**config.mk**
```make
export PLATFORM = ihp-sg13g2
export DESIGN_NAME = atm_port_ctrl_flat
export DESIGN_NICKNAME = d
export VERILOG_FILES = /design/src/rtl/atm_port_ctrl_if.sv /design/src/rtl/atm_port_ctrl.sv /design/src/flat_wrapper.sv
export SDC_FILE = /design/constraint.sdc
export NUM_CORES = 1
export LEC_CHECK = 0
export BUFFER_PORTS_ARGS = -buffer_cell sg13g2_buf_1
export CAP_MARGIN = 10
export CELL_PAD_IN_SITES_DETAIL_PLACEMENT = 1
export CELL_PAD_IN_SITES_GLOBAL_PLACEMENT = 1
export CORE_AREA = 17 17 80 83
export DETAILED_ROUTE_END_ITERATION = 10
export DIE_AREA = 0 0 97 100
export GPL_TIMING_DRIVEN = 0
export PLACE_DENSITY_LB_ADDON = 0.1
export SLEW_MARGIN = 20
export SYNTH_ARGS = -nofsm -noshare
export SYNTH_HDL_FRONTEND = slang
export SYNTH_SLANG_ARGS = --single-unit
```
**constraint.sdc**
```tcl
create_clock -name fclk -period 1.5 [get_ports fclk]
set_input_delay 0.3 -clock fclk [delete_from_list [all_inputs] [get_ports fclk]]
set_output_delay 0.3 -clock fclk [all_outputs]
set_load 0.05 [all_outputs]
```
**src/rtl/atm_port_ctrl_if.sv**
```systemverilog
// Z80 bus as seen by the ATM port controller: address, data, control strobes
// and the fclk-domain Z80 clock edge pulses.
interface atm_port_ctrl_if;
    logic [15:0] za;
    logic [7:0]  zd;
    logic        iorq_n;
    logic        wr_n;
    logic        m1_n;
    logic        zpos;
    logic        zneg;

    modport master (output za, zd, iorq_n, wr_n, m1_n, zpos, zneg);
    modport slave  (input  za, zd, iorq_n, wr_n, m1_n, zpos, zneg);
endinterface

```
**src/rtl/atm_port_ctrl.sv**
```systemverilog
// ATM / pent1m I/O port controller: catches each Z80 I/O write once, decodes
// 7FFD / EFF7 / xx77 / xxF7, holds the paging config and the global DOS flag.
module atm_port_ctrl (
    input  logic                  fclk,
    input  logic                  rst_n,
    atm_port_ctrl_if.slave        zbus,
    input  logic [3:0]            dos_turn_on,
    input  logic [3:0]            dos_turn_off,
    output logic                  atm_xxF7_wr,
    output logic [5:0]            pent1m_page,
    output logic                  pent1m_ROM,
    output logic                  pent1m_ram0_0,
    output logic                  pent1m_1m_on,
    output logic                  pager_off,
    output logic                  lock_7ffd,
    output logic                  dos
);

    typedef enum logic {
        S_IDLE = 1'b0,
        S_DONE = 1'b1
    } io_state_e;

    io_state_e   r_state;
    io_state_e   w_state_nxt;
    logic        w_qualify;
    logic        w_stb;

    logic        w_dec_f7;
    logic        w_dec_eff7;
    logic        w_dec_77;
    logic        w_dec_7ffd;
    logic        w_7ffd_locked;

    logic [5:0]  r_page;
    logic        r_rom;
    logic        r_ram0_0;
    logic        r_1m_on;
    logic        r_pager_off;
    logic        r_lock;
    logic        r_dos;

    // zneg is reserved on the bus but plays no part in decoding.
    logic        w_unused;
    assign w_unused = zbus.zneg;

    assign w_qualify = ~zbus.iorq_n & ~zbus.wr_n & zbus.m1_n;

    // S_DONE marks "this I/O cycle already strobed"; only iorq_n high re-arms.
    always_ff @(posedge fclk) begin
        if (!rst_n) r_state <= S_DONE;
        else        r_state <= w_state_nxt;
    end

    always_comb begin
        w_state_nxt = r_state;
        w_stb       = 1'b0;
        case (r_state)
            S_IDLE: begin
                if (rst_n && zbus.zpos && w_qualify) begin
                    w_stb       = 1'b1;
                    w_state_nxt = S_DONE;
                end
            end
            S_DONE: begin
                if (zbus.iorq_n) w_state_nxt = S_IDLE;
            end
            default: w_state_nxt = S_DONE;
        endcase
    end

    assign w_dec_f7   = (zbus.za[7:0] == 8'hF7) && (zbus.za[13:12] == 2'b11) &&
                        (zbus.za[10:8] == 3'b111);
    assign w_dec_eff7 = (zbus.za == 16'hEFF7);
    assign w_dec_77   = (zbus.za[7:0] == 8'h77);
    assign w_dec_7ffd = ~zbus.za[15] & ~zbus.za[1] & ~w_dec_f7 & ~w_dec_eff7 & ~w_dec_77;

    assign w_7ffd_locked = r_lock & ~r_1m_on;

    // Pagers latch their own xxF7 registers from the live bus in this cycle.
    assign atm_xxF7_wr = w_stb & w_dec_f7 & ~r_pager_off;

    always_ff @(posedge fclk) begin
        if (!rst_n) begin
            r_page      <= 6'd0;
            r_rom       <= 1'b0;
            r_ram0_0    <= 1'b0;
            r_1m_on     <= 1'b1;
            r_pager_off <= 1'b0;
            r_lock      <= 1'b0;
        end else if (w_stb) begin
            if (w_dec_eff7) begin
                r_1m_on  <= ~zbus.zd[2];
                r_ram0_0 <= zbus.zd[3];
            end else if (w_dec_77) begin
                r_pager_off <= ~zbus.za[8];
            end else if (w_dec_7ffd && !w_7ffd_locked) begin
                r_rom <= zbus.zd[4];
                if (r_1m_on) begin
                    r_page <= {zbus.zd[7], zbus.zd[6], zbus.zd[5], zbus.zd[2:0]};
                end else begin
                    r_page <= {3'b000, zbus.zd[2:0]};
                    r_lock <= zbus.zd[5];
                end
            end
        end
    end

    // Turn-on wins when both request kinds arrive in the same fclk.
    always_ff @(posedge fclk) begin
        if (!rst_n)                r_dos <= 1'b0;
        else if (|dos_turn_on)     r_dos <= 1'b1;
        else if (|dos_turn_off)    r_dos <= 1'b0;
    end

    assign pent1m_page   = r_page;
    assign pent1m_ROM    = r_rom;
    assign pent1m_ram0_0 = r_ram0_0;
    assign pent1m_1m_on  = r_1m_on;
    assign pager_off     = r_pager_off;
    assign lock_7ffd     = r_lock;
    assign dos           = r_dos;

endmodule

```
**src/flat_wrapper.sv**
```systemverilog
// flat-port wrapper written by rule: the top's interface ports become plain ports
module atm_port_ctrl_flat 
  (fclk, rst_n, dos_turn_on, dos_turn_off, atm_xxF7_wr, pent1m_page, pent1m_ROM, pent1m_ram0_0, pent1m_1m_on, pager_off, lock_7ffd, dos, zbus_za, zbus_zd, zbus_iorq_n, zbus_wr_n, zbus_m1_n, zbus_zpos, zbus_zneg);
  atm_port_ctrl_if zbus_i ();
  input  logic fclk;
  input  logic rst_n;
  input  logic [3:0] dos_turn_on;
  input  logic [3:0] dos_turn_off;
  output logic atm_xxF7_wr;
  output logic [5:0] pent1m_page;
  output logic pent1m_ROM;
  output logic pent1m_ram0_0;
  output logic pent1m_1m_on;
  output logic pager_off;
  output logic lock_7ffd;
  output logic dos;
  input wire logic [$bits(zbus_i.za)-1:0] zbus_za;
  input wire logic [$bits(zbus_i.zd)-1:0] zbus_zd;
  input wire logic [$bits(zbus_i.iorq_n)-1:0] zbus_iorq_n;
  input wire logic [$bits(zbus_i.wr_n)-1:0] zbus_wr_n;
  input wire logic [$bits(zbus_i.m1_n)-1:0] zbus_m1_n;
  input wire logic [$bits(zbus_i.zpos)-1:0] zbus_zpos;
  input wire logic [$bits(zbus_i.zneg)-1:0] zbus_zneg;
  assign zbus_i.za = zbus_za;
  assign zbus_i.zd = zbus_zd;
  assign zbus_i.iorq_n = zbus_iorq_n;
  assign zbus_i.wr_n = zbus_wr_n;
  assign zbus_i.m1_n = zbus_m1_n;
  assign zbus_i.zpos = zbus_zpos;
  assign zbus_i.zneg = zbus_zneg;
  atm_port_ctrl u_core (.fclk(fclk), .rst_n(rst_n), .zbus(zbus_i), .dos_turn_on(dos_turn_on), .dos_turn_off(dos_turn_off), .atm_xxF7_wr(atm_xxF7_wr), .pent1m_page(pent1m_page), .pent1m_ROM(pent1m_ROM), .pent1m_ram0_0(pent1m_ram0_0), .pent1m_1m_on(pent1m_1m_on), .pager_off(pager_off), .lock_7ffd(lock_7ffd), .dos(dos));
endmodule
```
**ihp-sg13g2_excerpts/config.mk**
```make
# Some lines of ihp-sg13g2/config.mk
# The design's config.mk overrides what is set with ?=.
export DONT_USE_CELLS += \
sg13g2_lgcp_1 \
sg13g2_sighold \
sg13g2_slgcp_1 \
sg13g2_dfrbp_2
export IO_PLACER_V ?= Metal2
export IO_PLACER_H ?= Metal3
export CORE_MARGIN ?= 17.5
export PLACE_DENSITY ?= 0.65
export MIN_ROUTING_LAYER    ?= Metal2
export MAX_ROUTING_LAYER    ?= Metal5
```
**ihp-sg13g2_excerpts/tech.lef**
```lef
# Some lines of ihp-sg13g2/lef/sg13g2_tech.lef
LAYER Metal2
  TYPE ROUTING ;
  DIRECTION VERTICAL ;
  PITCH 0.48 ;
  WIDTH 0.20 ;
END Metal2
LAYER Metal3
  TYPE ROUTING ;
  DIRECTION HORIZONTAL ;
  PITCH 0.42 ;
  WIDTH 0.20 ;
END Metal3
LAYER Metal4
  TYPE ROUTING ;
  DIRECTION VERTICAL ;
  PITCH 0.48 ;
  WIDTH 0.20 ;
END Metal4
LAYER Metal5
  TYPE ROUTING ;
  DIRECTION HORIZONTAL ;
  PITCH 0.42 ;
  WIDTH 0.20 ;
END Metal5
# Some lines of ihp-sg13g2/lef/sg13g2_stdcell.lef
SITE CoreSite
  CLASS CORE ;
  SIZE 0.48 BY 3.78 ;
END CoreSite
```
**ihp-sg13g2_excerpts/setRC.tcl**
```tcl
# Some lines of ihp-sg13g2/setRC.tcl
# Resistance in kohm and capacitance in pF, per um of wire. Final timing uses extracted values instead.
set_layer_rc -layer Metal2 -resistance 2.53519E-03 -capacitance 1.69121E-04
set_layer_rc -layer Metal3 -resistance 1.54329E-03 -capacitance 1.82832E-04
set_layer_rc -layer Metal4 -resistance 6.31424E-04 -capacitance 1.66454E-04
set_layer_rc -layer Metal5 -resistance 6.84051E-04 -capacitance 8.57431E-05
set_wire_rc -signal -resistance 2.07259E-03 -capacitance 1.73072E-04
set_wire_rc -clock -resistance 2.48603E-03 -capacitance 1.44812E-04
```
**ihp-sg13g2_excerpts/cells.lib**
```liberty
/* Excerpt of the cell library that the flow read, with its values unchanged. It holds, for a
   selection of cell families, the type with the most total area after synthesis of the first run.
   It also covers part of the worst setup path after layout of the first run. Some of that path's
   arcs have their delay table, with only the index points near the path's slews and loads. The
   other tables are samples, cut to their first index points. Other cells, attributes and tables are
   omitted. */
/* ihp-sg13g2/lib/sg13g2_stdcell_typ_1p20V_25C.lib */
library (sg13g2_stdcell_typ_1p20V_25C) {
  delay_model : table_lookup;
  capacitive_load_unit (1,pf);
  leakage_power_unit : "1pW";
  time_unit : "1ns";
  voltage_unit : "1V";
  nom_temperature : 25;
  nom_voltage : 1.2;
  operating_conditions (sg13g2_stdcell_typ_1p20V_25C) {
    process : 1;
    temperature : 25;
    voltage : 1.2;
  }
  power_lut_template (POWER_7x7ds1) {
    variable_1 : input_transition_time;
    variable_2 : total_output_net_capacitance;
  }
  lu_table_template (TIMING_DELAY_7x7ds1) {
    variable_1 : input_net_transition;
    variable_2 : total_output_net_capacitance;
  }
  power_lut_template (passive_POWER_7x1ds1) {
    variable_1 : input_transition_time;
  }
  cell (sg13g2_a21oi_1) {
    area : 9.072;
    cell_leakage_power : 114.477;
    pin (Y) {
      direction : "output";
      function : "!((A1*A2)+B1)";
    }
    pin (A1) {
      direction : "input";
      capacitance : 0.00301392;
    }
    pin (A2) {
      direction : "input";
      capacitance : 0.00304949;
    }
    pin (B1) {
      direction : "input";
      capacitance : 0.00287829;
    }
  }
  cell (sg13g2_buf_4) {
    area : 14.5152;
    pin (X) {
      direction : "output";
      function : "A";
      timing () {
        related_pin : "A";
        timing_sense : positive_unate;
        timing_type : combinational;
        cell_rise (TIMING_DELAY_7x7ds1) {
          index_1 ("0.0186, 0.0966");
          index_2 ("0.001, 0.0936");
          values ( \
            "0.0708627, 0.146472", \
            "0.112562, 0.189354" \
          );
        }
      }
    }
    pin (A) {
      direction : "input";
      capacitance : 0.00370215;
    }
  }
  cell (sg13g2_buf_8) {
    area : 23.5872;
    pin (X) {
      direction : "output";
      function : "A";
      timing () {
        related_pin : "A";
        timing_sense : positive_unate;
        timing_type : combinational;
        cell_rise (TIMING_DELAY_7x7ds1) {
          index_1 ("0.0966, 0.174");
          index_2 ("0.001, 0.1872");
          values ( \
            "0.0936785, 0.167695", \
            "0.118276, 0.194256" \
          );
        }
      }
    }
    pin (A) {
      direction : "input";
      capacitance : 0.00856578;
    }
  }
  cell (sg13g2_dfrbpq_1) {
    area : 48.9888;
    cell_leakage_power : 510.516;
    pin (Q) {
      direction : "output";
      function : "IQ";
    }
    pin (CLK) {
      direction : "input";
      capacitance : 0.00276968;
      internal_power () {
        rise_power (passive_POWER_7x1ds1) {
          index_1 ("0.0186, 0.0966, 0.174");
          values ( \
            "0.0110468, 0.0106605, 0.0106869" \
          );
        }
      }
    }
    pin (D) {
      direction : "input";
      capacitance : 0.00141962;
    }
    pin (RESET_B) {
      direction : "input";
      capacitance : 0.00508666;
    }
    ff (IQ,IQN) {
      clear : "RESET_B'";
      clocked_on : "CLK";
      next_state : "D";
    }
  }
  cell (sg13g2_nand4_1) {
    area : 10.8864;
    cell_leakage_power : 91.5718;
    pin (Y) {
      direction : "output";
      function : "!(A*B*C*D)";
      timing () {
        related_pin : "A";
        timing_sense : negative_unate;
        timing_type : combinational;
        cell_fall (TIMING_DELAY_7x7ds1) {
          index_1 ("0.0186, 0.0966, 0.174");
          index_2 ("0.001, 0.0234");
          values ( \
            "0.0571422, 0.23621", \
            "0.0832838, 0.269501", \
            "0.101703, 0.302745" \
          );
        }
      }
      internal_power () {
        related_pin : "D";
        rise_power (POWER_7x7ds1) {
          index_1 ("0.0186, 0.0966, 0.174");
          index_2 ("0.001, 0.0234");
          values ( \
            "0.00263713, 0.00259477", \
            "0.00240867, 0.00250077", \
            "0.00243424, 0.00243788" \
          );
        }
      }
    }
    pin (A) {
      direction : "input";
      capacitance : 0.00287103;
    }
    pin (B) {
      direction : "input";
      capacitance : 0.00301034;
    }
    pin (C) {
      direction : "input";
      capacitance : 0.00302907;
    }
    pin (D) {
      direction : "input";
      capacitance : 0.00299934;
    }
  }
  cell (sg13g2_nor4_2) {
    area : 21.7728;
    pin (Y) {
      direction : "output";
      function : "!(A+B+C+D)";
      timing () {
        related_pin : "A";
        timing_sense : negative_unate;
        timing_type : combinational;
        cell_rise (TIMING_DELAY_7x7ds1) {
          index_1 ("0.0186, 0.0966, 0.174");
          index_2 ("0.001, 0.0468, 0.078");
          values ( \
            "0.111204, 0.386114, 0.570494", \
            "0.13666, 0.41212, 0.597162", \
            "0.153314, 0.431654, 0.616906" \
          );
        }
      }
    }
    pin (A) {
      direction : "input";
      capacitance : 0.00575888;
    }
    pin (B) {
      direction : "input";
      capacitance : 0.00571716;
    }
    pin (C) {
      direction : "input";
      capacitance : 0.00567206;
    }
    pin (D) {
      direction : "input";
      capacitance : 0.00553397;
    }
  }
}
```
---- After elaboration in Yosys (flattened, before gate mapping) ----
Index checks and enable logic that the tools add are counted.
storage, ports and cells
  flip-flop bits (word level) ............. 13
cells by class
  multiplexer cells ....................... 7
  eq/ne operators ......................... 5
  reduce and logical (&&, ||, !) cells .... 13
  bitwise operators ....................... 21
operators with widths
  operator              number
  $eq 16x16->1 const B  1
  $not 1->1             12
  $and 1x1->1           9
  $eq 8x7->1 const B    1
  $eq 8x8->1 const B    1
  $reduce_or 4->1       2
  $mux 6                1
  $logic_and 1x1->1     5
  $mux 1                5
  $reduce_and 5->1      1
  $reduce_and 4->1      1
  $eq 3x3->1 const B    1
  $reduce_and 3->1      1
  $eq 2x2->1 const B    1
  $pmux 1 s2            1
  $reduce_and 2->1      1
  $reduce_bool 2->1     1
  $logic_not 1->1       1

---- Longest topological paths before layout ----
Gate-level depths: netlist of the first run.
  depth in word-level cells ............... 9
  depth in mapped cells ................... 5

---- Worst setup path before layout of the first run ----
Ideal clock, no wire load.
  path type ............................... input port to output port
  start point ............................. input port zbus_zpos
  end point ............................... output port atm_xxF7_wr
  required time ........................... 1.200 ns
  stages on the path ...................... 4
  path buffers ............................ 1
  arrival time ............................ 1.399 ns
  slack ................................... -0.199 ns
  cell sequence ........................... nor2b_1 nand4_1 buf_4 nor4_1
between the ends
  word-level cells in the longest chain between the ends .. 6
RTL lines
  item                             RTL line             source
  start: declaration               flat_wrapper.sv:22   input wire logic [$bits(zbus_i.zpos)-1:0] zbus_zpos;
  $logic_and 1x1->1 (2 in series)  atm_port_ctrl.sv:60  if (rst_n && zbus.zpos && w_qualify) begin
  $mux 1                           atm_port_ctrl.sv:60
  $mux 1                           atm_port_ctrl.sv:58  case (r_state)
  $and 1x1->1 (2 in series)        atm_port_ctrl.sv:81  assign atm_xxF7_wr = w_stb & w_dec_f7 & ~r_pager_off;
  end: declaration                 flat_wrapper.sv:9    output logic atm_xxF7_wr;
Every way passes these cells.

---- Final worst setup path of the first run ----
  start point ............................. input port rst_n
  end point ............................... output port atm_xxF7_wr
between the ends
  word-level cells in the longest chain between the ends .. 6
RTL lines
  item                             RTL line             source
  start: declaration               flat_wrapper.sv:6    input logic rst_n;
  $logic_and 1x1->1 (2 in series)  atm_port_ctrl.sv:60
  $mux 1                           atm_port_ctrl.sv:60
  $mux 1                           atm_port_ctrl.sv:58
  $and 1x1->1 (2 in series)        atm_port_ctrl.sv:81
Every way passes these cells.

---- Use of the excerpt's cells after synthesis of the first run ----
cells by type
  cell type                      number  area of all instances (µm²)
  dfrbpq_1                       13      636.9
  nand4_1                        8       87.1
  a21oi_1                        9       81.6
  nor4_2                         1       21.8
  buf_4                          1       14.5
  types not in the excerpt (16)  45      433.6
  total                          77      1275.5

---- Worst setup path after layout of the first run, arc by arc ----
Loads are pin plus wire capacitance. Wire resistance can move a delay away from a plain table lookup.
launch
  path type ............................... input port to output port
  arrival at the input port ............... 0.3000 ns
arc by arc
  cell type  timing arc  edge in and out  input wire delay (ns)  slew at the input (ns)  load (pF)  cell delay (ns)  arrival at the output (ns)
  buf_4      A -> X      rise -> rise     0.0001                 0.0002                  0.0376     0.0902           0.3903
  nor2b_2    B_N -> Y    rise -> rise     0.0004                 0.0517                  0.0076     0.1141           0.5048
  nand4_1    A -> Y      rise -> fall     0.0001                 0.0515                  0.0084     0.1282           0.6331
  buf_4      A -> X      fall -> fall     0.0000                 0.1311                  0.0147     0.1206           0.7538
  buf_8      A -> X      fall -> fall     0.0002                 0.0299                  0.0502     0.0856           0.8395
  nor4_2     A -> Y      fall -> rise     0.0007                 0.0333                  0.0093     0.1659           1.0061
  buf_8      A -> X      rise -> rise     0.0000                 0.1599                  0.0547     0.1351           1.1413
at the end point
  arrival time ............................ 1.1424 ns
  required time ........................... 1.2000 ns
  slack ................................... 0.0576 ns

==> results.md, run 1 <==
* Xor/xnor share of the synthesized area at 0%
* Routed length on Metal2 at between 1500 and 2000 um
* Sequential area share after synthesis at 49.9%
* Post-Syn Area per Cell at roughly 17 um2
* Final ANT Viol Nets at 0
* Worst setup path start: rst_n
* Worst Max-Slew Pin Slew at roughly 0.26 ns
* Finished Layout Cells at 148
* Crit end category: output port
* WP data arrival at 1.14 ns
* Remaining Overflow, GRT at 0
* Tap cells at 0
* Core area at 3770 um2
* Count of final hold-check violations at 0
* Lkg Pwr at 113 nW
* Metal4 wire len at 40 um
* Outcome: completed
* Most common cell after layout, fill and taps aside: buf_1
* Compound-Gate Fraction of Synth Area at 12.1%
* Clock-pin slew on the worst setup and hold paths at 0.07 ns
* DRC violations left at 0
* Vias per cell at 5.03
* Die Y at 100 um
* Port Buffers at 50
* Hold buffer count at cts at 0
* P&R area growth vs syn at 44.7%
* Mapped Area at 1280 um2
* Placer Congestion at 0.591
* Seq cells post-synth at 13
* Fin area at 1850 um2
* Die ar. at a little under 10000 um2
* Ant. Diodes at 0
* Synth top area share at ~50%
* R2R Setup Slk at 0.43 ns
* Most frequent cells in the layout: buf_1 (52), dfrbpq_1 (13), tiehi (13)
* Initial Util at 33.8%
* Max Cap Viol at 0
* DP Area at 1750 um2
* Critical path type: in -> out
* TritonCTS clock tree: built
* Period Utilization, post-route at between 90% and 100%
* WP data required at 1.20 ns
* Warnings, synthesis at 1
* Vias in the first global route at approximately 900
* Worst Setup EP: atm_xxF7_wr
* Largest net degree at the start of global routing at 9
* Num CTS Buffers at 3
* Die width at 97 um
* Crit path max fanout at 8
* PwrDens at approximately 340 nW/um2
* H-tree levels at 1
* WL Metal3 at 1670 um
* Synth top area cells: dfrbpq_1 (50%), nand4_1 (6.8%), a21oi_1 (6.4%)
* HP Class: in -> reg
* DR vias at about 750
* First drt pass iteration count at 4
* Final Skew at 0.00419 ns
* R2r startpoint: u_core.r_state$_SDFF_PN1_
* Final setup fails at 0
* Cells after Synth at 77
* Final min period at 1.44 ns
* RSZ-0062 raised after global routing: false
* Mux share of post-synthesis cell area at under 10%
* Register area at about 640 um2
* CTS Buffer Depth at 2
* Max_slew headroom at between 80 and 90%
* Initial antenna violation count at 0
* All-layer global routing usage at 5.61%
* Final WL at 3630 um
* Initial drt markers at 44
* Max-slew violations at 0
* Worst-skew pair later-pin latency at 0.18 ns
* Clock root cell: buf_2
* Rows at 16
* Proportion of layout cells with a drive suffix above 1 at 8.78%
* Fillers at 283
* R2R Path End: u_core.pent1m_1m_on$_SDFFE_PN1P_
* I/O pin total at 52
* Global-route wire length before repair at 5700 um
* Yosys top cell by area: dfrbpq_1
* Startpoint types: input pin
* R2R depth at 6
* Placed Cells at roughly 140
* Multi-input logic area at about 590 um2
* Simple-gate share of the synthesized area at 29.2%
* Nets at 188
* TritonCTS Sinks at 13
* Largest family of logic cells by synthesized area: simple AND/OR/NAND/NOR gates
* Per-cell routed wire length at 24.5 um
* HPWL after DPL at 3090 um
* Max Freq at about 700 MHz
* Pins over their fanout limit at 0
* Worst vdd ir at ~0.0016 V
* Synth unique cells at 21
[per-layer routing]
metal   up-vias  share of wire (%)  GRT usage [%]
Metal4        0                1.1         0.0533
Metal5        -                  0              0
Metal2      322                 53           14.3
Metal3        6                 46           8.89
Metal1      417                  -              -
[Yosys cell counts]
library cell and instances:
nor4_1 3, o21ai_1 8, and2_1 5, and3_1 1, buf_4 1, nand3_1 4
dfrbpq_1 13, nor4_2 1, nand2_1 4, and4_1 1, nand4_1 8, inv_1 5
nor3_2 1, nand2b_1 3, tiehi 1, nor2b_1 1, nor2b_2 2, buf_2 1
a21oi_1 9, mux2_1 3, nor2_1 2
[layout make-up]
cell class              count  area share (%)
tie cells                  13            5.11
inverters                   5            1.47
plain buffers               2            1.28
clock buffers               3            1.47
multi-input cells          56            32.1
repair buffers             55            23.8
flip-flops and latches     13            34.5
clock inverters             1           0.295
[worst max-delay path: stages]
cell and delay, ns:
buf_4 0.09, nor2b_2 0.11, nand4_1 0.13, buf_4 0.12, buf_8 0.09, nor4_2 0.17, buf_8 0.14
[worst min-delay path by stage]
stage | startpoint | to | slack [ns] | cells after the start
3_3_place_gp | u_core.dos$_SDFFE_PN0P_ | u_core.dos$_SDFFE_PN0P_ | 0.28 | 2
2_1_floorplan | u_core.r_state$_SDFF_PN1_ | u_core.r_state$_SDFF_PN1_ | 0.35 | 3
4_1_cts | zbus_zd[4] | u_core.pent1m_ROM$_SDFFE_PN0P_ | 0.28 | 3
6_report | zbus_zd[4] | u_core.pent1m_ROM$_SDFFE_PN0P_ | 0.29 | 3
5_1_grt | zbus_zd[4] | u_core.pent1m_ROM$_SDFFE_PN0P_ | 0.29 | 3
3_5_place_dp | u_core.pent1m_page[5]$_SDFFE_PN0P_ | u_core.pent1m_page[5]$_SDFFE_PN0P_ | 0.29 | 2
[flip-flops by register name, indices dropped and copies added, names as in the netlist]
signal,flops
u_core.lock_7ffd,1
u_core.pent1m_page,6
u_core.r_state,1
u_core.dos,1
u_core.pent1m_ROM,1
u_core.pent1m_1m_on,1
u_core.pent1m_ram0_0,1
u_core.pager_off,1
[through the flow]
step	hold slack [ns]	utilization [%]	setup slack, ns	power, mW	TNS (ns)
2_1_floorplan	0.353	-	0.0890	0.494	0
3_3_place_gp	0.282	46.0	-0.144	0.523	-0.144
3_5_place_dp	0.291	46.4	-0.300	0.526	-0.316
4_1_cts	0.283	48.0	0.0201	0.635	0
5_1_grt	0.285	48.9	0.00240	0.656	0
6_report	0.287	48.9	0.0576	0.631	0
[what timing repair did]
item / in CTS / in global routing
setup endpoints to repair: 1 / 1
gates resized for setup: 5 / 3
pin swaps: 2 / 1
setup buffers: 1 / 2
[where the power goes]
part	switching, mW	internal [mW]
clock	0.0707	0.0423
combinational	0.0311	0.0244
sequential	0.000754	0.461
total	0.103	0.528
[kinds of logic after synthesis]
kind of cell           count (synthesis)
AO/OA/AOI/OAI                         17
buffers and inverters                  7
flip-flops                            13
multiplexers                           3
other                                  1
AND/OR/NAND/NOR                       36
Power figures use the tool's default switching activity.
==> inputs of run 2 (changes only) <==
- PLACE_DENSITY_LB_ADDON: 0.1 -> 0.25
==> results.md, run 2 (synthesized netlist as in run 1, its figures left out) <==
* Initial drt markers at 34 (-23%)
* Startpoint types: input pin
* DP Worst Slack at -0.277 ns (+0.0225 ns)
* I/O pin total at 52 (unchanged)
* Count of final hold-check violations at 0 (unchanged)
* Rows at 16 (unchanged)
* Vias per cell at 4.87 (-3.2%)
* Max-slew violations at 0 (unchanged)
* DR vias at 726 (-2.6%)
* Remaining Overflow, GRT at 0 (unchanged)
* Die width at 97 um (unchanged)
* Global-route wire length before repair at 5580 um (-2.1%)
* Num CTS Buffers at 3 (unchanged)
* HPWL after DPL at 3070 um (-0.80%)
* Finished Layout Cells at 149 (+0.68%)
* Final ANT Viol Nets at 0 (unchanged)
* Final WL at 3520 um (-3.0%)
* Crit path max fanout at 8 (unchanged)
* Period Utilization, post-route at 97.7% (+1.5 points)
* Crit end category: output port
* Per-cell routed wire length at 23.6 um (-3.6%)
* Initial antenna violation count at 0 (unchanged)
* Worst-skew pair later-pin latency at 0.17 ns (about the same)
* Final Skew at 0.00393 ns (-0.000264 ns)
* Vias in the first global route at 851 (-3.6%)
* Most used cell, CP: buf_4
* Tap cells at 0 (unchanged)
* Slowest stage delay, CP at 0.18 ns (about the same)
* Total Power at 0.630 mW (about the same)
* Nets at 189 (+0.53%)
* Clock root cell: buf_2
* Final WS setup at 0.0346 ns (-0.0230 ns)
* Number of flip-flops in the largest register at 6 (unchanged)
* Pins over their fanout limit at 0 (unchanged)
* Outcome: completed
* Max_slew headroom at 89.3% (-0.35 points)
* DRC violations left at 0 (unchanged)
* Crit path cell chain: buf_4, nor2b_2, nand4_1, buf_4, buf_4, nor4_2, buf_8
* First drt pass iteration count at 4 (unchanged)
* H-tree levels at 1 (unchanged)
* Max Cap Viol at 0 (unchanged)
* R2R depth at 6 (unchanged)
* Largest net degree at the start of global routing at 9 (unchanged)
* Ant. Diodes at 0 (unchanged)
* HP Class: in -> reg
* Port Buffers at 50 (unchanged)
* Clock-pin slew on the worst setup and hold paths at 0.07 ns (about the same)
* PwrDens at 342 nW/um2 (about the same)
* Die ar. at 9700 um2 (unchanged)
* P&R area growth vs syn at 44.5% (about the same)
* Most frequent cells in the layout: buf_1 (53), dfrbpq_1 (13), tiehi (13)
* Core area at 3770 um2 (unchanged)
* Max Freq at 682 MHz (-1.6%)
* Placer Congestion at 0.579 (-2.1%)
* WP data arrival at 1.17 ns (+0.03 ns)
* TritonCTS clock tree: built
* TritonCTS Sinks at 13 (unchanged)
* Proportion of layout cells with a drive suffix above 1 at 8.72% (-0.059 points)
* Worst Hold Path Cells at 3 (unchanged)
* Worst Max-Slew Pin Slew at 0.268 ns (+0.00870 ns)
* Worst vdd ir at 0.00240 V (+50%)
* WP data required at 1.20 ns (about the same)
* All-layer global routing usage at 5.42% (-0.19 points)
* Placed Cells at 141 (unchanged)
* Lkg Pwr at 111 nW (-1.2%)
* Critical path type: in -> out
* CTS Buffer Depth at 2 (unchanged)
* Most common cell after layout, fill and taps aside: buf_1
* Initial Util at 33.8% (unchanged)
* Final min period at 1.47 ns (+0.0230 ns)
* Final setup fails at 0 (unchanged)
* Die Y at 100 um (unchanged)
* Fillers at 286 (+1.1%)
* Slowest-stage cell, CP: nor4_2
run 2: changes by cell type in the layout (fill, tap and decap cells not counted), sizes merged:
cell / change
buf: +1
run 2: final cells by class:
class	instances	area (um2)	share of cell area [%]
Timing Repair Buffer	56	437	23.7
Clock inverter	1	5.44	0.295
Tie cell	13	94.3	5.12
Multi-Input combinational cell	56	591	32.1
Inverter	5	27.2	1.48
Clock buffer	3	27.2	1.48
Buffer	2	23.6	1.28
Sequential cell	13	637	34.5
run 2: stage by stage:
stage	utilization [%]	area (um2)	TNS [ns]	hold WS (ns)
2_1_floorplan	-	1370	0	0.353
3_3_place_gp	46.0	1740	-0.129	0.286
3_5_place_dp	46.4	1750	-0.277	0.294
4_1_cts	48.0	1810	0	0.287
5_1_grt	48.8	1840	-0.0210	0.293
6_report	48.8	1840	0	0.292
run 2: report_power, final:
| group | switching, mW | internal, mW |
|---|---|---|
| clock | 0.0705 | 0.0423 |
| sequential | 0.000858 | 0.461 |
| combinational | 0.0307 | 0.0246 |
run 2: worst paths after layout:
path | to | slack [ns] | from
hold / removal | u_core.pent1m_page[1]$_SDFFE_PN0P_ | 0.29 | zbus_zd[1]
setup reg to reg | u_core.pent1m_1m_on$_SDFFE_PN1P_ | 0.42 | u_core.r_state$_SDFF_PN1_
hold reg to reg | u_core.dos$_SDFFE_PN0P_ | 0.31 | u_core.dos$_SDFFE_PN0P_
setup / recovery | atm_xxF7_wr | 0.03 | rst_n
run 2: timing repair:
item / 4_1_cts / 5_1_grt
setup buffers: 1 / 3
hold buffers: 0 / 0
pin swaps: 2 / 1
setup endpoints to repair: 1 / 1
gates resized for setup: 5 / 2
run 2: routing by layer:
| metal | wire length [um] | GRT usage [%] |
|---|---|---|
| Metal5 | 0 | 0 |
| Metal4 | 38 | 0 |
| Metal3 | 1540 | 8.09 |
| Metal2 | 1940 | 14.5 |
run 2: critical path: cells and delay by family:
kind | cells | cell delay [ns]
buffers and inverters | 4 | 0.45
AND/OR/NAND/NOR | 3 | 0.43
==> inputs of run 3 (changes only) <==
- BUFFER_PORTS_ARGS: -buffer_cell sg13g2_buf_1 -> -buffer_cell sg13g2_buf_4
==> results.md, run 3 (synthesized netlist as in run 1, its figures left out) <==
* Outcome: completed
* DR vias at 766 (+5.5%)
* Finished Layout Cells at 148 (-0.67%)
* Slowest stage delay, CP at 0.18 ns (about the same)
* Largest net degree at the start of global routing at 9 (unchanged)
* WP data required at 1.20 ns (about the same)
* Worst vdd ir at 0.00297 V (+24%)
* Most used cell, CP: buf_8
* Initial Util at 33.8% (unchanged)
* Worst Max-Slew Pin Slew at 0.254 ns (-0.0132 ns)
* Startpoint types: input pin
* Clock root cell: buf_2
* TritonCTS Sinks at 13 (unchanged)
* Most common cell after layout, fill and taps aside: buf_4
* Remaining Overflow, GRT at 0 (unchanged)
* PwrDens at 299 nW/um2 (-12%)
* DRC violations left at 0 (unchanged)
* Worst-skew pair later-pin latency at 0.17 ns (about the same)
* All-layer global routing usage at 5.92% (+0.50 points)
* Num CTS Buffers at 3 (unchanged)
* Max Cap Viol at 0 (unchanged)
* Proportion of layout cells with a drive suffix above 1 at 41.2% (+32 points)
* Critical path type: in -> out
* Final WL at 4010 um (+14%)
* R2R Path End: u_core.pent1m_1m_on$_SDFFE_PN1P_
* Fin util at 58.9% (+10 points)
* HP Class: in -> reg
* CP bufs+invs at 4 (unchanged)
* Worst Setup EP: atm_xxF7_wr
* Crit path cell chain: buf_8, nor2b_2, nand4_1, buf_4, buf_16, nor4_2, buf_8
* Clock-pin slew on the worst setup and hold paths at 0.08 ns (about the same)
* WP data arrival at 1.14 ns (-0.03 ns)
* Global-route wire length before repair at 6020 um (+7.9%)
* Placed Cells at 141 (unchanged)
* Crit path max fanout at 8 (unchanged)
* Metal3 Track Usage GR at 8.20% (+0.11 points)
* Core area at 3770 um2 (unchanged)
* Nets at 188 (-0.53%)
* Vias in the first global route at 831 (-2.4%)
* Die width at 97 um (unchanged)
* Tap cells at 0 (unchanged)
* Period Utilization, post-route at 96.1% (-1.5 points)
* Count of final hold-check violations at 0 (unchanged)
* CTS Buffer Depth at 2 (unchanged)
* Final min period at 1.44 ns (-0.0232 ns)
* H-tree levels at 1 (unchanged)
* Max_slew headroom at 89.9% (+0.53 points)
* Worst setup path start: rst_n
* Ant. Diodes at 0 (unchanged)
* Rows at 16 (unchanged)
* R2r startpoint: u_core.r_state$_SDFF_PN1_
* R2R Setup Slk at 0.50 ns (+0.08 ns)
* Lkg Pwr at 101 nW (-9.4%)
* Final ANT Viol Nets at 0 (unchanged)
* Final setup TNS at 0 ns (unchanged)
* Final setup fails at 0 (unchanged)
* Hold_ws at 0.297 ns (+0.00511 ns)
* Per-cell routed wire length at 27.1 um (+15%)
* Crit end category: output port
* Initial antenna violation count at 0 (unchanged)
* Crit path depth at 7 (unchanged)
* Max Freq at 693 MHz (+1.6%)
* Final Skew at 0.00614 ns (+0.00221 ns)
* R2R depth at 5 (-1)
* Die ar. at 9700 um2 (unchanged)
* Crit-path leading delay family: simple AND/OR/NAND/NOR gates
* First drt pass iteration count at 4 (unchanged)
* GR Util Metal2 at 16.7% (+2.1 points)
* Pins over their fanout limit at 0 (unchanged)
* Max-slew violations at 0 (unchanged)
* Metal4 Use GR at 0.107% (+0.11 points)
* TritonCTS clock tree: built
* Placer Congestion at 0.583 (+0.71%)
* I/O pin total at 52 (unchanged)
* Initial drt markers at 42 (+24%)
* P&R area growth vs syn at 74.4%
* HPWL after DPL at 3420 um (+11%)
* Number of flip-flops in the largest register at 6 (unchanged)
* Vias per cell at 5.18 (+6.2%)
* Busiest grt layer: Metal2
* Most frequent cells in the layout: buf_4 (49), dfrbpq_1 (13), tiehi (13)
* Port Buffers at 50 (unchanged)
* Slowest-stage cell, CP: nor4_2
* Die Y at 100 um (unchanged)
==> run 3: worst register-to-register path, delay by kind of cell (launching register included) <==
family,cells,stage delay [ns]
flip-flops,1,0.19
multiplexers,1,0.21
AND/OR/NAND/NOR,2,0.34
buffers and inverters,2,0.18
==> run 3: metal layers <==
layer	wire length, um	vias to the layer above
Metal2	2290	333
Metal1	-	421
Metal3	1640	12
Metal5	0	-
Metal4	76	0
==> run 3: area by class of cell <==
type / instances / area, um2
Sequential cell: 13 / 637
Clock buffer: 3 / 27.2
Inverter: 5 / 27.2
Tie cell: 13 / 94.3
Clock inverter: 1 / 5.44
Fill cell: 255 / 1550
Buffer: 2 / 23.6
Timing Repair Buffer: 55 / 818
Multi-Input combinational cell: 56 / 591
==> run 3: worst min-delay path by stage <==
stage / startpoint / end / slack (ns) / cells after the start
2_1_floorplan: u_core.r_state$_SDFF_PN1_ / u_core.r_state$_SDFF_PN1_ / 0.35 / 3
3_3_place_gp: u_core.dos$_SDFFE_PN0P_ / u_core.dos$_SDFFE_PN0P_ / 0.29 / 2
3_5_place_dp: u_core.pent1m_page[1]$_SDFFE_PN0P_ / u_core.pent1m_page[1]$_SDFFE_PN0P_ / 0.30 / 2
4_1_cts: zbus_zd[1] / u_core.pent1m_page[1]$_SDFFE_PN0P_ / 0.29 / 3
5_1_grt: zbus_zd[1] / u_core.pent1m_page[1]$_SDFFE_PN0P_ / 0.27 / 3
6_report: zbus_zd[0] / u_core.pent1m_page[0]$_SDFFE_PN0P_ / 0.30 / 3
==> run 3: where the power goes <==
group,internal [mW],total (mW),switching [mW]
Clock,0.0423,0.114,0.0721
Combinational,0.0570,0.0898,0.0328
Sequential,0.461,0.462,0.000849
==> run 3: repair_timing <==
item	4_1_cts	5_1_grt
setup buffers	1	2
pin swaps	2	2
hold buffers	0	0
endpoints found under the setup margin	1	1
resized for setup	2	4
==> run 3: stage by stage <==
stage,instance area [um2],setup slack (ns),power [mW]
after floorplan,1370,0.0890,0.494
after global placement,2100,0.0308,0.554
after detailed placement,2110,-0.149,0.558
after CTS,2160,0.0440,0.667
after global routing,2220,-0.00198,0.696
final,2220,0.0578,0.666
